### config.mk
export PLATFORM = asap7
export DESIGN_NAME = sum_accumulator
export DESIGN_NICKNAME = d
export VERILOG_FILES = /design/src/rtl/sum_accum_pkg.sv /design/src/rtl/frame_counter.sv /design/src/rtl/sum_accumulator.sv
export SDC_FILE = /design/constraint.sdc
export NUM_CORES = 1
export LEC_CHECK = 0
export ABC_CLOCK_PERIOD_IN_PS = 890
export BUFFER_PORTS_ARGS = -buffer_cell BUFx2_ASAP7_75t_R
export CORE_UTILIZATION = 60
export CORNER = WC
export CTS_CLUSTER_DIAMETER = 40
export CTS_CLUSTER_SIZE = 25
export DETAILED_ROUTE_END_ITERATION = 16
export HOLD_SLACK_MARGIN = 3.0
export PLACE_DENSITY = 0.94
export SYNTH_ARGS = -nofsm -noshare
export SYNTH_HDL_FRONTEND = slang
export SYNTH_HIERARCHICAL = 1
export SYNTH_MINIMUM_KEEP_SIZE = 0
export SYNTH_SLANG_ARGS = --single-unit
### constraint.sdc
# times in ps, capacitances in fF
create_clock -name clk -period 890 [get_ports clk]
set_input_delay 178 -clock clk [delete_from_list [all_inputs] [get_ports clk]]
set_output_delay 178 -clock clk [all_outputs]
set_load 5 [all_outputs]
### src/rtl/sum_accum_pkg.sv
// Shared types and helpers for the frame-sum accumulator.
// Latency: n/a (declarations only).
// Backpressure: n/a.
package sum_accum_pkg;

    typedef enum logic {
        ACCUM = 1'b0,
        EMIT  = 1'b1
    } state_t;

    // Accumulator width large enough that COUNT maximal samples never overflow.
    function automatic int acc_width(input int in_w, input int count);
        return in_w + $clog2(count);
    endfunction

endpackage

### src/rtl/frame_counter.sv
// Counts accepted samples within a frame; flags the last slot (cnt == COUNT-1).
// Latency: cnt updates on the clock edge after a control pulse; last is combinational on cnt.
// Backpressure: none; the caller only pulses controls on accepted samples.
module frame_counter #(
    parameter  int COUNT = 4,
    localparam int CW    = (COUNT > 1) ? $clog2(COUNT) : 1
) (
    input  logic          clk,
    input  logic          rst_n,
    input  logic          inc,
    input  logic          load1,
    input  logic          clr,
    output logic [CW-1:0] cnt,
    output logic          last
);

    logic [CW-1:0] cnt_q;
    logic [CW-1:0] cnt_d;

    // Next count: clear wins over reload, reload wins over increment.
    always_comb begin
        cnt_d = cnt_q;
        if (clr) begin
            cnt_d = '0;
        end else if (load1) begin
            cnt_d = CW'(1);
        end else if (inc) begin
            cnt_d = cnt_q + CW'(1);
        end
    end

    // Count register.
    always_ff @(posedge clk or negedge rst_n) begin
        if (!rst_n) begin
            cnt_q <= '0;
        end else begin
            cnt_q <= cnt_d;
        end
    end

    assign cnt  = cnt_q;
    assign last = (cnt_q == CW'(COUNT - 1));

endmodule

### src/rtl/sum_accumulator.sv
// Sums frames of COUNT unsigned samples and presents the registered total (early close on flush).
// Latency: out_valid rises one cycle after the last accept or the flush cycle.
// Backpressure: while a result waits, in_ready follows out_ready combinationally (pass-through skid).
module sum_accumulator
    import sum_accum_pkg::*;
#(
    parameter  int IN_WIDTH  = 4,
    parameter  int COUNT     = 4,
    localparam int ACC_WIDTH = acc_width(IN_WIDTH, COUNT),
    localparam int CW        = (COUNT > 1) ? $clog2(COUNT) : 1
) (
    input  logic                 clk,
    input  logic                 rst_n,
    input  logic [IN_WIDTH-1:0]  in_data,
    input  logic                 in_valid,
    output logic                 in_ready,
    input  logic                 flush,
    output logic [ACC_WIDTH-1:0] out_data,
    output logic                 out_lsb,
    output logic                 out_partial,
    output logic                 out_valid,
    input  logic                 out_ready
);

    state_t               state_q, state_d;
    logic [ACC_WIDTH-1:0] acc_q, acc_d;
    logic [ACC_WIDTH-1:0] out_data_q, out_data_d;
    logic                 partial_q, partial_d;

    logic [CW-1:0]        cnt;
    logic                 last;
    logic                 cnt_inc, cnt_load1, cnt_clr;

    logic                 accept;
    logic                 emit;
    logic [ACC_WIDTH-1:0] in_ext;
    logic [ACC_WIDTH-1:0] acc_sum;

    frame_counter #(.COUNT(COUNT)) u_cnt (
        .clk   (clk),
        .rst_n (rst_n),
        .inc   (cnt_inc),
        .load1 (cnt_load1),
        .clr   (cnt_clr),
        .cnt   (cnt),
        .last  (last)
    );

    // Held low during reset so nothing is taken while the block is cleared.
    assign in_ready = rst_n && ((state_q == ACCUM) || out_ready);
    assign out_valid = (state_q == EMIT);
    assign accept   = in_valid && in_ready;
    assign emit     = out_valid && out_ready;

    // Accepted sample zero-extended; zero when nothing is taken so acc_sum is the running total.
    assign in_ext  = accept ? ACC_WIDTH'(in_data) : '0;
    assign acc_sum = acc_q + in_ext;

    // Frame FSM next-state: a full frame takes priority over flush on the same cycle.
    always_comb begin
        state_d    = state_q;
        acc_d      = acc_q;
        out_data_d = out_data_q;
        partial_d  = partial_q;
        cnt_inc    = 1'b0;
        cnt_load1  = 1'b0;
        cnt_clr    = 1'b0;
        unique case (state_q)
            ACCUM: begin
                if (accept && last) begin
                    out_data_d = acc_sum;
                    partial_d  = 1'b0;
                    acc_d      = '0;
                    cnt_clr    = 1'b1;
                    state_d    = EMIT;
                end else if (flush && ((cnt != '0) || accept)) begin
                    out_data_d = acc_sum;
                    partial_d  = 1'b1;
                    acc_d      = '0;
                    cnt_clr    = 1'b1;
                    state_d    = EMIT;
                end else if (accept) begin
                    acc_d   = acc_sum;
                    cnt_inc = 1'b1;
                end
            end
            EMIT: begin
                if (emit) begin
                    if (accept) begin
                        if (COUNT == 1) begin
                            // A single-sample frame closes immediately: keep presenting.
                            out_data_d = in_ext;
                            partial_d  = 1'b0;
                        end else begin
                            acc_d     = in_ext;
                            cnt_load1 = 1'b1;
                            state_d   = ACCUM;
                        end
                    end else begin
                        state_d = ACCUM;
                    end
                end
            end
            default: state_d = ACCUM;
        endcase
    end

    // State, accumulator and output registers.
    always_ff @(posedge clk or negedge rst_n) begin
        if (!rst_n) begin
            state_q    <= ACCUM;
            acc_q      <= '0;
            out_data_q <= '0;
            partial_q  <= 1'b0;
        end else begin
            state_q    <= state_d;
            acc_q      <= acc_d;
            out_data_q <= out_data_d;
            partial_q  <= partial_d;
        end
    end

    assign out_data    = out_data_q;
    assign out_lsb     = out_data_q[0];
    assign out_partial = partial_q;

endmodule

### asap7_excerpts/config.mk
# From asap7/config.mk (excerpt)
# A value set with ?= is a default, which the design's own settings replace.
export DONT_USE_CELLS          = *x1p*_ASAP7* *xp*_ASAP7*
export DONT_USE_CELLS          += SDF* ICG*
export MIN_ROUTING_LAYER       ?= M2
export MIN_CLK_ROUTING_LAYER   ?= M4
export MAX_ROUTING_LAYER       ?= M7
### asap7_excerpts/tech.lef
# From asap7/lef/asap7_tech_1x_201209.lef (excerpt)
LAYER M1
  TYPE ROUTING ;
  DIRECTION VERTICAL ;
  PITCH 0.036 ;
  WIDTH 0.018 ;
END M1
LAYER M2
  TYPE ROUTING ;
  DIRECTION HORIZONTAL ;
  WIDTH 0.018 ;
  PITCH 0.045 0.036 ;
END M2
LAYER M3
  TYPE ROUTING ;
  DIRECTION VERTICAL ;
  PITCH 0.036 ;
  WIDTH 0.018 ;
END M3
LAYER M4
  TYPE ROUTING ;
  DIRECTION HORIZONTAL ;
  PITCH 0.048 ;
  WIDTH 0.024 ;
END M4
LAYER M5
  TYPE ROUTING ;
  DIRECTION VERTICAL ;
  PITCH 0.048 ;
  WIDTH 0.024 ;
END M5
LAYER M6
  TYPE ROUTING ;
  DIRECTION HORIZONTAL ;
  PITCH 0.064 ;
  WIDTH 0.032 ;
END M6
LAYER M7
  TYPE ROUTING ;
  DIRECTION VERTICAL ;
  PITCH 0.064 ;
  WIDTH 0.032 ;
  TYPE ROUTING ;
  DIRECTION VERTICAL ;
END M7
# From asap7/lef/asap7sc7p5t_28_R_1x_220121a.lef (excerpt)
SITE asap7sc7p5t
  CLASS CORE ;
  SIZE 0.054 BY 0.270 ;
END asap7sc7p5t
### asap7_excerpts/setRC.tcl
# From asap7/setRC.tcl (excerpt)
# kohm/um and fF/um, for estimates until the routed wires are extracted.
set_layer_rc -layer M2 -resistance 4.62311E-02 -capacitance 1.84542E-01
set_layer_rc -layer M3 -resistance 3.63251E-02 -capacitance 1.53955E-01
set_layer_rc -layer M4 -resistance 2.03083E-02 -capacitance 1.89434E-01
set_layer_rc -layer M5 -resistance 1.93005E-02 -capacitance 1.71593E-01
set_layer_rc -layer M6 -resistance 1.18619E-02 -capacitance 1.76146E-01
set_layer_rc -layer M7 -resistance 1.25311E-02 -capacitance 1.47030E-01
set_wire_rc -signal -resistance 3.23151E-02 -capacitance 1.73323E-01
set_wire_rc -clock -resistance 5.13971E-02 -capacitance 1.44549E-01
### asap7_excerpts/cells.lib
/* Parts of the Liberty data used for synthesis and timing (excerpt, values as in the source).
   Cells: for some kinds of gate, the type with the most total area after synthesis of run 1. It
   also covers part of the worst setup path after synthesis of run 1. Delay tables are given for
   some arcs of that path. Where several tables fit an arc's edges, the slowest sets its delay;
   tables that set no delay on this path are left out. Units and nominal conditions, the same in
   each file, are given once. Other cells, attributes and tables are omitted. */
/* asap7/lib/NLDM/asap7sc7p5t_AO_RVT_SS_nldm_211120.lib.gz */
library (asap7sc7p5t_AO_RVT_SS_nldm_211120) {
  delay_model : table_lookup;
  capacitive_load_unit (1,ff);
  leakage_power_unit : "1pW";
  time_unit : "1ps";
  voltage_unit : "1V";
  nom_temperature : 100;
  nom_voltage : 0.63;
  operating_conditions (PVT_0P63V_100C) {
    process : 1;
    temperature : 100;
    voltage : 0.63;
  }
  cell (AO21x1_ASAP7_75t_R) {
    area : 0.08748;
    leakage_power () {
      value : 1595.57;
    }
    pin (Y) {
      direction : output;
      function : "(A1 * A2) + (B)";
    }
    pin (A1) {
      direction : input;
      capacitance : 0.514506;
    }
    pin (A2) {
      direction : input;
      capacitance : 0.528252;
    }
    pin (B) {
      direction : input;
      capacitance : 0.529141;
    }
  }
}
/* asap7/lib/NLDM/asap7sc7p5t_INVBUF_RVT_SS_nldm_220122.lib.gz */
library (asap7sc7p5t_INVBUF_RVT_SS_nldm_211120) {
  lu_table_template (delay_template_7x7_x1) {
    variable_1 : input_net_transition;
    variable_2 : total_output_net_capacitance;
  }
  cell (BUFx6f_ASAP7_75t_R) {
    area : 0.1458;
    pin (Y) {
      direction : output;
      function : "A";
      timing () {
        related_pin : "A";
        timing_sense : positive_unate;
        timing_type : combinational;
        cell_rise (delay_template_7x7_x1) {
          index_1 ("5, 10, 20, 40, 80, 160, 320");
          index_2 ("2.88, 5.76, 11.52, 23.04, 46.08, 92.16, 184.32");
          values ( \
            "20.5335, 24.3213, 31.0418, 43.7513, 68.6791, 118.332, 217.476", \
            "22.4354, 26.2877, 32.9521, 45.683, 70.6435, 120.283, 219.439", \
            "26.0903, 29.8465, 36.5101, 49.2132, 74.2049, 123.891, 223.056", \
            "32.6793, 36.4116, 43.1712, 55.8653, 80.8319, 130.511, 229.672", \
            "41.9632, 45.89, 52.7456, 65.4894, 90.5078, 140.126, 239.295", \
            "55.0518, 59.2984, 66.3618, 79.146, 104.113, 153.693, 252.871", \
            "72.2747, 77.3622, 84.9622, 97.9026, 122.668, 172.183, 271.924" \
          );
        }
      }
    }
    pin (A) {
      direction : input;
      capacitance : 1.11924;
    }
  }
}
/* asap7/lib/NLDM/asap7sc7p5t_OA_RVT_SS_nldm_211120.lib.gz */
library (asap7sc7p5t_OA_RVT_SS_nldm_211120) {
  lu_table_template (delay_template_7x7_x1) {
    variable_1 : input_net_transition;
    variable_2 : total_output_net_capacitance;
  }
  cell (OA211x2_ASAP7_75t_R) {
    area : 0.11664;
    pin (Y) {
      direction : output;
      function : "(A1 * B * C) + (A2 * B * C)";
      timing () {
        related_pin : "C";
        timing_sense : positive_unate;
        timing_type : combinational;
        when : "(A1 * !A2 * B)";
        cell_rise (delay_template_7x7_x1) {
          index_1 ("5, 10, 20, 40, 80, 160, 320");
          index_2 ("1.44, 2.88, 5.76, 11.52, 23.04, 46.08, 92.16");
          values ( \
            "39.4241, 45.93, 56.8643, 76.3947, 113.727, 187.629, 335.025", \
            "40.7108, 47.2193, 58.1539, 77.6834, 115.016, 188.924, 336.319", \
            "42.9382, 49.4566, 60.3908, 79.9237, 117.263, 191.17, 338.566", \
            "46.8606, 53.3155, 64.2314, 83.7366, 121.08, 194.944, 342.361", \
            "53.5698, 60.1713, 71.2029, 90.8294, 128.191, 202.114, 349.495", \
            "63.4293, 70.3479, 81.6613, 101.514, 139.044, 212.971, 360.349", \
            "76.1973, 83.6443, 95.3817, 115.532, 153.334, 227.43, 374.982" \
          );
        }
      }
    }
    pin (A1) {
      direction : input;
      capacitance : 0.452518;
    }
    pin (A2) {
      direction : input;
      capacitance : 0.481403;
    }
    pin (B) {
      direction : input;
      capacitance : 0.364942;
    }
    pin (C) {
      direction : input;
      capacitance : 0.375156;
    }
  }
  cell (OA21x2_ASAP7_75t_R) {
    area : 0.10206;
    leakage_power () {
      value : 2495.68;
    }
    pin (Y) {
      direction : output;
      function : "(A1 * B) + (A2 * B)";
    }
    pin (A1) {
      direction : input;
      capacitance : 0.513005;
    }
    pin (A2) {
      direction : input;
      capacitance : 0.542924;
    }
    pin (B) {
      direction : input;
      capacitance : 0.531608;
    }
  }
}
/* asap7/lib/NLDM/asap7sc7p5t_SEQ_RVT_SS_nldm_220123.lib */
library (asap7sc7p5t_SEQ_RVT_SS_nldm_220123) {
  cell (DFFASRHQNx1_ASAP7_75t_R) {
    area : 0.37908;
    leakage_power () {
      value : 4004.39;
    }
    pin (QN) {
      direction : output;
      function : "IQN";
    }
    pin (CLK) {
      direction : input;
      capacitance : 0.433982;
    }
    pin (D) {
      direction : input;
      capacitance : 0.527811;
    }
    pin (RESETN) {
      direction : input;
      capacitance : 0.704025;
    }
    pin (SETN) {
      direction : input;
      capacitance : 1.02641;
    }
    ff (IQN,IQNN) {
      clear : "!SETN";
      clocked_on : "CLK";
      next_state : "!D";
      preset : "!RESETN";
    }
  }
}
# == Word-level counts from Yosys, hierarchy flattened ==
# Cells that the tools add are included.
# op_classes
n_addsub,2
n_mul,0
n_div,0
magnitude_cmp,0
n_eq_ne,4
shifts,0
mux,25
bitwise,1
reduce_logical,12
# op_table
cell,n
$mux 6,7
$mux 1,12
$pmux 6 s2,1
$add 6x4->6,1
$mux 2,3
$logic_and 1x1->1,5
$mux 4,1
$ne 2x1->1 const B,2
$ne 4x2->1 const B,1
$reduce_bool 2->1,2
$reduce_and 3->1,1
$reduce_bool 3->1,1
$add 2x1->2 const B,1
$eq 2x2->1 const B,1
$logic_or 1x1->1,2
$pmux 1 s2,1
$reduce_and 2->1,1
$not 1->1,1
# totals
ff_bits,16
latchBits,0
mem_bits_rw,0
romBits,0
input_bits,9
word_cells,49
mem_count,0

# == Depth between registers and ports, before layout ==
# Gate-level depths: netlist of run 1.
# depth
ltp_word,12
mapped_depth,12
mapped_depth_nobuf,10

# == By module ==
# The synthesis of run 1 kept the hierarchy.
# modules_own_cells
module,instances,cells_each,area_per_inst_um2,seq_area_each_um2
sum_accumulator,1,103,13.705,5.307
frame_counter,1,14,1.706,0.758

# == Worst setup path before layout of run 1 ==
# No wires, ideal clock.
# synth_timing
path_kind,input-to-reg
startpoint,input port in_valid
endpoint,register out_data_q[5] (netlist: out_data[5])
setup_ps,34.7
arrival_ps,606.6
required_time_ps,855.3
slack_ps,248.7
path_stages,12
path_buffers,2
cell_sequence,OA211x2 BUFx6f NAND2x1 OR2x2 BUFx2 FAx1 AND2x2 MAJx2 AND2x2 OA21x2 XNOR2x1 AO21x1
# synth_between
elab_chain_cells,5
# synth_lines
element,line_no,source
"start, declared",sum_accumulator.sv:15,"input logic in_valid,"
$logic_and 1x1->1 *,sum_accumulator.sv:52,assign accept = in_valid && in_ready;
$mux 4 or $logic_or 1x1->1 (tied branches),"sum_accumulator.sv:56, sum_accumulator.sv:76",
$add 6x4->6 or $logic_and 1x1->1 (tied branches),"sum_accumulator.sv:57, sum_accumulator.sv:76",
$mux 6 or $reduce_bool 2->1 (tied branches),n/a,
$mux 6 or $reduce_and 2->1 (tied branches),n/a,
"end signal, assigned",sum_accumulator.sv:118,out_data_q <= out_data_d;
"end, declared",sum_accumulator.sv:27,"logic [ACC_WIDTH-1:0] out_data_q, out_data_d;"
# Mark *: on every way between the ends. The rest lies on a longest branch, timed or not. The select of a mux whose other input is x is not followed.
# A chain may end at the register's enable or synchronous reset.

# == Worst setup path after layout of run 1 ==
# layout_timing
startpoint,input port rst_n
endpoint,register out_data_q[5] (netlist: out_data[5])
# layout_between
elab_chain_cells,6
# layout_lines
element,line_no,source
"start, declared",sum_accumulator.sv:13,"input logic rst_n,"
$logic_and 1x1->1 *,sum_accumulator.sv:50,assign in_ready = rst_n && ((state_q == ACCUM) || out_ready);
$logic_and 1x1->1 *,sum_accumulator.sv:52,
$mux 4 or $logic_or 1x1->1 (tied branches),"sum_accumulator.sv:56, sum_accumulator.sv:76",
$add 6x4->6 or $logic_and 1x1->1 (tied branches),"sum_accumulator.sv:57, sum_accumulator.sv:76",
$mux 6 or $reduce_bool 2->1 (tied branches),n/a,
$mux 6 or $reduce_and 2->1 (tied branches),n/a,
# Marked as above.

# == Cells and area after synthesis of run 1, for the excerpt's cell types ==
# synth_cell_usage
cell,n,total_area_um2
DFFASRHQNx1,16,6.065
AO21x1,14,1.225
OA21x2,8,0.816
OA211x2,2,0.233
BUFx6f,1,0.146
types not in the excerpt (27),76,6.926
all cells,117,15.411

# == Worst setup path after synthesis of run 1, arc by arc ==
# No wires, ideal clock.
# synth_launch
path_kind,input-to-reg
input_arrival_ps,178.0
# synth_path_arcs
cell,pins,edges,input_slew_ps,fanout,output_load_fF,arc_delay_ps,out_arrival_ps
OA211x2,C -> Y,rise -> rise,0.0,1,1.12,36.7,214.7
BUFx6f,A -> Y,rise -> rise,20.4,7,3.71,27.3,242.0
NAND2x1,B -> Y,rise -> fall,15.2,2,0.99,13.6,255.6
OR2x2,B -> Y,fall -> fall,15.3,1,0.51,34.1,289.6
BUFx2,A -> Y,fall -> fall,13.5,2,2.39,33.7,323.3
FAx1,B -> CON,fall -> rise,19.5,4,2.80,62.5,385.8
AND2x2,B -> Y,rise -> rise,112.7,1,0.88,51.3,437.1
MAJx2,C -> Y,rise -> rise,18.5,1,0.49,33.1,470.2
AND2x2,B -> Y,rise -> rise,13.7,2,1.50,31.1,501.2
OA21x2,A2 -> Y,rise -> rise,18.9,3,3.02,40.3,541.5
XNOR2x1,B -> Y,rise -> rise,30.0,1,0.53,33.3,574.8
AO21x1,A2 -> Y,rise -> rise,34.4,1,0.53,31.8,606.6
# synth_capture
arrival_ps,606.6
required_time_ps,855.3
slack_ps,248.7

==> impl_metrics.yaml, run 1 <==
route:
  ant_nets: 0
  drt_wl_total_um: 264
  avgViaCountPerCell: 5.835
  dr.pass1.iters: 3
  wl_per_cell_um: 1.451
  drc: 0
  drt_iter0_markers: 6
  via_count: 1062
final_layout:
  diodes: 0
  fin_util_pct: 74.49
  layout_commonest_cell: "BUFx2"
  syn2layout_area_growth_pct: 17.98
  layout_common_cells: "21 x BUFx2, 18 x INVx1, 16 x DFFASRHQNx1, 16 x TIEHIx1, 14 x AO21x1"
  fin_area_um2: 18.18
  seq_area_um2: 6.065
  fillers: 123
  nNetsFinal: 158
  multi_input_area_um2: 7.655
  layout-drive-gt1-share_pct: 35.62
critical_path:
  crit_type: "input port to flop"
  crit_path_start: "rst_n"
  cp-endpoint: "out_data[5]"
  r2r_end: "out_data[5]"
  cp.arrival_ps: 724
  r2r-start: "out_valid"
  r2r_slack_ps: 214
  critPathLaunchType: "input port"
  rr_worst_depth: 10
  worst_ep_required_time_ps: 927
  crit_path_max_fanout: 18
  endpoint_kind: "flop"
synth:
  synth_cell_types: 32
  synth_top_area_share_pct: 39.36
  avgSynthCellArea_um2: 0.1317
  syn-cell-area_um2: 15.41
  yosysSeqAreaShare_pct: 39.36
  syn_inst: 117
  ys_top_cells_by_area: "DFFASRHQNx1 39%, AO21x1 7.9%, OA21x2 5.3%"
  yosysTopAreaCell: "DFFASRHQNx1"
  yosysWarnings: 33
  yosys_register_bits: 16
clock_network:
  clock-sinks: 16
  postCtsSetupBuffers: 0
  h-tree-depth: 1
  clock_latency_ps: 64
  cts_made_buffers: 3
  clk_path_buf_depth: 2
  clkSlewWorstSetupHoldPaths_ps: 44
  cts_root_buffer: "BUFx2"
  cts_hold_buf: 0
  cts_tree: "built"
  cts_resized: 0
sta:
  finalSetupViolCount: 0
  slew_violations: 0
  finalHoldViolations: 0
  max_freq_mhz: 1455
  clock_skew_ps: 4.932
  grt_setup_unrepaired: "false"
  layout_min_cycle_time_ps: 687.5
  period_share_pct: 77.24
  setup_tns_ps: 0
  worstMarginPinSlew_ps: 158.9
  slew_headroom_pct: 50.33
global_routing:
  grt_max_degree: 19
  track_usage_pct: 7.091
  grt-ovfl-total: 0
  use_m3_pct: 15.11
  grt_pass1_vias: 1077
  busiest_layer: "M2"
  use_m4_pct: 1.669
  grt_pass1_wl_um: 461
  m2_usage_pct: 15.17
die:
  die-area_um2: 49.96
  pin_count: 19
  core_um2: 24.41
  dieHeight_um: 7.068
  row_count: 18
  initial_core_util_pct: 63.14
  die_x_um: 7.068
power_and_ir_drop:
  power_density_nw_per_um2: 4836
  swShare_pct: 41.64
  p_int_mw: 0.05114
  clkPwrFrac_pct: 12.3
  power_switching_mw: 0.03661
  ir_drop_v: 0.002229
  combPwrFrac_pct: 52.6
  p_leak_nw: 179.4
  seqPwrFrac_pct: 35.1
hold_path:
  min_path_type: "flop to flop"
  hold_depth: 1
status:
  outcome: "finished, final reports clean"
place:
  placed_area_um2: 17.79
  io_buffers: 18
  dp.final_hpwl_um: 211.7
  gp_congestion: 0.5302
run:
  max_cap_viol_count: 0
## worst min-delay path by stage
| stage | slack (ps) | to | startpoint |
|---|---|---|---|
| 4_1_cts | 84 | out_partial | out_partial |
| 3_5_place_dp | 86 | out_partial | out_partial |
| 3_3_place_gp | 85 | out_partial | out_partial |
| 2_1_floorplan | 81 | out_partial | out_partial |
| 5_1_grt | 88 | out_partial | out_partial |
| 6_report | 84 | out_partial | out_partial |
## power by group through the flow
| stage | registers [mW] | clock network, mW | logic (mW) |
|---|---|---|---|
| finish | 0.0308 | 0.0108 | 0.0463 |
| detailed placement | 0.0313 | 0 | 0.0461 |
| global placement | 0.0310 | 0 | 0.0454 |
| global route | 0.0312 | 0.0113 | 0.0484 |
| CTS | 0.0308 | 0.0109 | 0.0463 |
| floorplan | 0.0293 | 0 | 0.0414 |
## sequential cells by signal, indices dropped and copies added (netlist names)
register	count
out_data	6
out_partial	1
u_cnt/cnt	2
out_valid	1
acc_q	6
## cell usage after synthesis
cell         number
INVx1            18
DFFASRHQNx1      16
AO21x1           14
OA21x2            8
AND2x2            7
NOR2x1            7
AND3x1            6
BUFx2             5
XNOR2x2           4
AO32x1            3
AO221x1           2
FAx1              2
NAND2x1           2
OA211x2           2
OAI21x1           2
OR3x1             2
TIEHIx1           2
AND4x2            1
AO22x1            1
AOI21x1           1
BUFx3             1
BUFx6f            1
INVx2             1
INVx3             1
INVx4             1
MAJx2             1
NAND2x2           1
NOR2x2            1
NOR3x1            1
OA22x2            1
OR2x2             1
XNOR2x1           1
## layout make-up
type	count	share of cell area, %
repair buffers	18	7.217
tie cells	16	3.849
multi-input cells	71	42.10
inverters	21	5.533
well taps	36	5.774
clock buffers	4	2.165
flip-flops and latches	16	33.36
## through the flow
stage | hold slack [ps] | cells | worst slack (ps) | power (mW)
floorplan | 80.92 | 131 | 248.7 | 0.07072
global placement | 84.62 | 178 | 152.0 | 0.07642
detailed placement | 85.54 | 178 | 134.2 | 0.07739
CTS | 84.47 | 182 | 203.2 | 0.08797
global route | 88.33 | 182 | 185.9 | 0.09099
finish | 83.85 | 182 | 202.5 | 0.08793
## logic make-up (layout without fill, tap and decap cells)
kind of cell / after synthesis / in the layout / synth area share (%)
AO/OA/AOI/OAI: 34 / 34 / 22.99
AND/OR/NAND/NOR: 29 / 29 / 17.88
buffers and inverters: 28 / 43 / 10.41
flip-flops: 16 / 16 / 39.36
XOR/XNOR: 5 / 5 / 5.298
adder cells (fa/ha/maj): 3 / 3 / 3.500
other: 2 / 16 / 0.5676
## critical path, cell delays in order
cell and delay, ps:
BUFx2 65, OA211x2 100, NAND2x1 31, OR2x2 48
FAx1 70, AND2x2 54, MAJx2 33, AND2x2 32
OA21x2 42, XNOR2x1 34, AO21x1 33
## per-layer routing
metal / routed length [um] / vias up
M1: - / 418
M2: 90 / 556
M3: 137 / 68
M4: 23 / 20
M5: 12 / 0
M6: 0 / 0
M7: 0 / -
Power figures use the tool's default switching activity.
==> run 2, diff against run 1 <==
--- a/config.mk
+++ b/config.mk
@@ -5,15 +5,15 @@
 export SDC_FILE = /design/constraint.sdc
 export NUM_CORES = 1
 export LEC_CHECK = 0
-export ABC_CLOCK_PERIOD_IN_PS = 890
+export ABC_CLOCK_PERIOD_IN_PS = 631
 export BUFFER_PORTS_ARGS = -buffer_cell BUFx2_ASAP7_75t_R
-export CORE_UTILIZATION = 60
+export CORE_UTILIZATION = 51
 export CORNER = WC
 export CTS_CLUSTER_DIAMETER = 40
 export CTS_CLUSTER_SIZE = 25
 export DETAILED_ROUTE_END_ITERATION = 16
 export HOLD_SLACK_MARGIN = 3.0
-export PLACE_DENSITY = 0.94
+export PLACE_DENSITY = 0.86
 export SYNTH_ARGS = -nofsm -noshare
 export SYNTH_HDL_FRONTEND = slang
 export SYNTH_HIERARCHICAL = 1
==> constraint.sdc (replaced) <==
# times in ps, capacitances in fF
create_clock -name clk -period 631 [get_ports clk]
set_input_delay 126.2 -clock clk [delete_from_list [all_inputs] [get_ports clk]]
set_output_delay 126.2 -clock clk [all_outputs]
set_load 5 [all_outputs]
==> impl_metrics.yaml, run 2 (synthesized netlist as in run 1, its figures left out) <==
global_routing:
  grt_max_degree: 18
  grt-ovfl-total: 0
  grt_pass1_wl_um: 482
  grt_pass1_vias: 1115
  track_usage_pct: 6.427
place:
  placed_area_um2: 18.20
  io_buffers: 18
  gp_congestion: 0.4971
  dp.final_hpwl_um: 221.3
  placed_cells: 186
final_layout:
  layout-drive-gt1-share_pct: 37.33
  syn2layout_area_growth_pct: 20.62
  diodes: 0
  layout_commonest_cell: "BUFx2"
  nNetsFinal: 162
  layout_common_cells: "25 x BUFx2, 18 x INVx1, 16 x DFFASRHQNx1, 16 x TIEHIx1, 14 x AO21x1"
  fin_util_pct: 63.12
  final_cells: 190
  fin_area_um2: 18.59
sta:
  slew_headroom_pct: 65.42
  slew_violations: 0
  setup_tns_ps: 0
  max_freq_mhz: 1901
  period_share_pct: 83.36
  finalHoldViolations: 0
  finalSetupViolCount: 0
  layout_min_cycle_time_ps: 526.0
  clock_skew_ps: 5.002
  worstMarginPinSlew_ps: 110.7
  grt_setup_unrepaired: "false"
die:
  die_x_um: 7.497
  initial_core_util_pct: 52.33
  dieHeight_um: 7.497
  core_um2: 29.45
  row_count: 20
  die-area_um2: 56.21
  pin_count: 19
critical_path:
  worst_ep_required_time_ps: 674
  cp.arrival_ps: 569
  endpoint_kind: "flop"
  critPathLaunchType: "flop"
  crit_path_max_fanout: 3
  crit_type: "flop to flop"
clock_network:
  clock-sinks: 16
  clock_latency_ps: 64
  clkSlewWorstSetupHoldPaths_ps: 44
  cts_resized: 0
  cts_tree: "built"
  clk_path_buf_depth: 2
  cts_hold_buf: 0
  postCtsSetupBuffers: 0
  h-tree-depth: 1
  cts_made_buffers: 3
  cts_root_buffer: "BUFx2"
power_and_ir_drop:
  ir_drop_v: 0.003527
  p_leak_nw: 184.9
  power_switching_mw: 0.05238
  swShare_pct: 41.77
  total_power_mw: 0.1254
  seqPwrFrac_pct: 33.2
  clkPwrFrac_pct: 12.3
  power_density_nw_per_um2: 6746
  p_int_mw: 0.07285
  combPwrFrac_pct: 54.5
route:
  wl_per_cell_um: 1.468
  drt_wl_total_um: 279
  drc: 0
  dr.pass1.iters: 3
  ant_nets: 0
  via_count: 1115
  drt_iter0_markers: 19
  avgViaCountPerCell: 5.868
run:
  max_cap_viol_count: 0
status:
  outcome: "finished, final reports clean"
hold_path:
  min_path_type: "input port to flop"
[run 2: cell types whose count changed in the layout (fill, tap and decap cells not counted), sizes merged]
cell  previous run  this run
BUF             22        26
[run 2: critical path, stage by stage (launching register included)]
cell	delay [ps]
DFFASRHQNx1	102
OA211x2	63
NAND2x1	26
OR2x2	40
FAx1	40
BUFx2	47
FAx1	38
XNOR2x2	71
INVx1	15
AO21x1	27
AO22x1	34
[run 2: per-stage QoR]
step / hold slack [ps] / setup WS, ps
after floorplan: 80.92 / 41.52
after detailed placement: 85.53 / 50.32
after global placement: 84.17 / 61.72
final: 70.74 / 105.0
after CTS: 69.64 / 106.8
after global routing: 67.21 / 86.93
[run 2: routing by layer]
layer  global-route usage, %  wire length, um
M4                     1.668               21
M3                     13.48              144
M5                     2.148               11
M7                         0                0
M6                         0                0
M2                     13.95              101
[run 2: cell type report]
cell class	count	area (um2)
Tap cell	40	1.166
Fill cell	169	10.86
Tie cell	16	0.6998
Sequential cell	16	6.065
Clock buffer	4	0.3937
Timing Repair Buffer	22	1.604
Multi-Input combinational cell	71	7.655
Inverter	21	1.006
[run 2: worst paths after layout]
check,startpoint,to,slack [ps],depth (start not counted)
worst max register to register,out_valid,acc_q[3],105,10
worst min-delay path,out_ready,out_valid,71,2
worst max-delay path,out_valid,acc_q[3],105,10
worst min register to register,out_partial,out_partial,85,1
min in group asynchronous,rst_n,out_partial,91,2
max in group asynchronous,rst_n,acc_q[5],507,2
[run 2: power by group through the flow]
stage	combinational (mW)	clock, mW	sequential (mW)
after floorplan	0.0583	0	0.0413
after global placement	0.0670	0	0.0419
after detailed placement	0.0683	0	0.0422
after CTS	0.0685	0.0155	0.0416
after global routing	0.0715	0.0163	0.0422
final	0.0684	0.0154	0.0416
==> run 3, diff against run 2 <==
--- a/config.mk
+++ b/config.mk
@@ -5,15 +5,16 @@
 export SDC_FILE = /design/constraint.sdc
 export NUM_CORES = 1
 export LEC_CHECK = 0
-export ABC_CLOCK_PERIOD_IN_PS = 631
+export ABC_AREA = 1
+export ABC_CLOCK_PERIOD_IN_PS = 520
 export BUFFER_PORTS_ARGS = -buffer_cell BUFx2_ASAP7_75t_R
-export CORE_UTILIZATION = 51
+export CORE_UTILIZATION = 56
 export CORNER = WC
 export CTS_CLUSTER_DIAMETER = 40
 export CTS_CLUSTER_SIZE = 25
 export DETAILED_ROUTE_END_ITERATION = 16
 export HOLD_SLACK_MARGIN = 3.0
-export PLACE_DENSITY = 0.86
+export PLACE_DENSITY = 0.89
 export SYNTH_ARGS = -nofsm -noshare
 export SYNTH_HDL_FRONTEND = slang
 export SYNTH_HIERARCHICAL = 1
==> constraint.sdc (replaced) <==
# times in ps, capacitances in fF
create_clock -name clk -period 520 [get_ports clk]
set_input_delay 104 -clock clk [delete_from_list [all_inputs] [get_ports clk]]
set_output_delay 104 -clock clk [all_outputs]
set_load 5 [all_outputs]
==> impl_metrics.yaml, run 3 <==
global_routing:
  grt_pass1_wl_um: 475
  grt-ovfl-total: 0
  track_usage_pct: 6.994
  grt_max_degree: 17
  grt_pass1_vias: 1126
clock_network:
  cts_tree: "built"
  cts_made_buffers: 3
  postCtsSetupBuffers: 0
  cts_hold_buf: 0
  h-tree-depth: 1
  clk_path_buf_depth: 2
  cts_resized: 0
  clkSlewWorstSetupHoldPaths_ps: 44
  clock-sinks: 16
  clock_latency_ps: 63
  cts_root_buffer: "BUFx2"
synth:
  yosysSeqAreaShare_pct: 37.65
  yosys.area_share.simple_pct: 24.89
  synth_comb_area_leader: "simple AND/OR/NAND/NOR gates"
  synth_common_cells: "26 x INVx1, 16 x DFFASRHQNx1, 14 x NOR2x1"
  yosysWarnings: 33
  avgSynthCellArea_um2: 0.1289
  synth_cell_types: 23
  yosys_register_bits: 16
  async_flop_share_pct: 100.0
  synth_xor_area_share_pct: 3.982
  syn_inst: 125
  synthFlopType: "DFFASRHQNx1"
  ys_top_cells_by_area: "DFFASRHQNx1 38%, AOI21x1 8.0%, OAI21x1 8.0%"
  synth_top_area_share_pct: 37.65
  syn-cell-area_um2: 16.11
  synthAdderAreaFrac_pct: 2.534
  synth_most_common_cell: "INVx1"
  synth_compound_area_share_pct: 19.73
  yosysTopAreaCell: "DFFASRHQNx1"
sta:
  finalSetupViolCount: 0
  slew_violations: 0
  max_freq_mhz: 2056
  layout_min_cycle_time_ps: 486.5
  worstMarginPinSlew_ps: 107.4
  grt_setup_unrepaired: "false"
  slew_headroom_pct: 66.43
  clock_skew_ps: 4.838
  period_share_pct: 93.55
  finalHoldViolations: 0
route:
  drt_wl_total_um: 269
  dr.pass1.iters: 2
  drt_iter0_markers: 12
  wl_per_cell_um: 1.306
  ant_nets: 0
  drc: 0
  avgViaCountPerCell: 5.311
  via_count: 1094
hold_path:
  min_path_type: "input port to flop"
critical_path:
  crit_type: "flop to flop"
  crit_path_max_fanout: 4
  critPathLaunchType: "flop"
  endpoint_kind: "flop"
  cp.arrival_ps: 522
  worst_ep_required_time_ps: 555
place:
  placed_area_um2: 19.64
  gp_congestion: 0.4858
  dp.final_hpwl_um: 231.3
  io_buffers: 18
  placed_cells: 202
final_layout:
  syn2layout_area_growth_pct: 24.34
  final_cells: 206
  layout_common_cells: "31 x BUFx2, 26 x INVx1, 16 x DFFASRHQNx1, 16 x TIEHIx1, 14 x NOR2x1"
  fillers: 130
  fin_area_um2: 20.03
  diodes: 0
  layout_commonest_cell: "BUFx2"
  layout-drive-gt1-share_pct: 29.76
  nNetsFinal: 180
die:
  core_um2: 27.15
  die_x_um: 7.363
  pin_count: 19
  dieHeight_um: 7.363
  row_count: 19
  initial_core_util_pct: 59.35
  die-area_um2: 54.21
run:
  max_cap_viol_count: 0
status:
  outcome: "finished, final reports clean"
power_and_ir_drop:
  p_leak_nw: 197.2
  total_power_mw: 0.1750
  power_density_nw_per_um2: 8736
  ir_drop_v: 0.005787
-- run 3: changes by cell type after synthesis, sizes merged, moves of 5 or more --
cell and delta:
XNOR2 -5, OAI21 +9, NAND2 +7, INV +7, AO21 -7, NOR2 +9
AOI21 +10, OA21 -8
-- run 3: worst max-delay path: stages (launching register included) --
cell and delay, ps:
DFFASRHQNx1 100, OAI21x1 28, NOR2x2 30, NAND2x2 18, OR2x2 38, FAx1 53
NOR2x1 43, INVx1 26, OAI21x1 20, AOI21x1 30, XOR2x2 51, AOI21x1 19
-- run 3: area by class of cell --
| cell class | instances | area [um2] | area share [%] |
|---|---|---|---|
| flip-flops and latches | 16 | 6.065 | 30.28 |
| repair buffers | 29 | 2.187 | 10.92 |
| inverters | 28 | 1.283 | 6.405 |
| clock buffers | 4 | 0.3937 | 1.965 |
| multi-input cells | 75 | 8.296 | 41.41 |
| well taps | 38 | 1.108 | 5.531 |
| tie cells | 16 | 0.6998 | 3.493 |
-- run 3: worst paths after layout --
path	from	slack, ps	depth (start not counted)	to
setup / recovery	out_valid	34	11	out_data[4]
hold / removal	out_ready	74	3	out_valid
setup reg to reg	out_valid	34	11	out_data[4]
hold reg to reg	out_data[4]	106	3	out_data[4]
max in group asynchronous	rst_n	409	2	out_valid
min in group asynchronous	rst_n	75	2	acc_q[2]
-- run 3: through the flow --
step                setup WS (ps)  hold WS, ps  util [%]  TNS, ps
floorplan                  -24.13        75.75         -   -93.16
global placement            7.143        102.2     72.34        0
detailed placement         -3.558        105.5     72.34   -6.320
CTS                         33.25        72.96     73.79        0
global route                10.74        72.14     73.79        0
finish                      33.53        74.35     73.79        0
-- run 3: kinds of logic after synthesis --
logic type	after synthesis
buf+inv	32
flops	16
fa+ha+maj	2
xor+xnor	4
compound gates	29
other cells	2
simple gates	40
-- run 3: per-layer routing --
| layer | global-route usage [%] | routed length [um] | vias to the layer above |
|---|---|---|---|
| M1 | - | - | 442 |
| M2 | 13.27 | 93 | 597 |
| M3 | 16.06 | 141 | 45 |
| M4 | 2.496 | 25 | 10 |
| M5 | 1.893 | 8 | 0 |
| M6 | 0 | 0 | 0 |
| M7 | 0 | 0 | - |
-- run 3: where the power goes --
| group | switching [mW] | internal [mW] | leakage [nW] |
|---|---|---|---|
| Sequential | 0.00905 | 0.0426 | 33.7 |
| Combinational | 0.0639 | 0.0407 | 157 |
| Clock | 0.00885 | 0.00967 | 6.13 |
| Total | 0.0818 | 0.0930 | 197 |
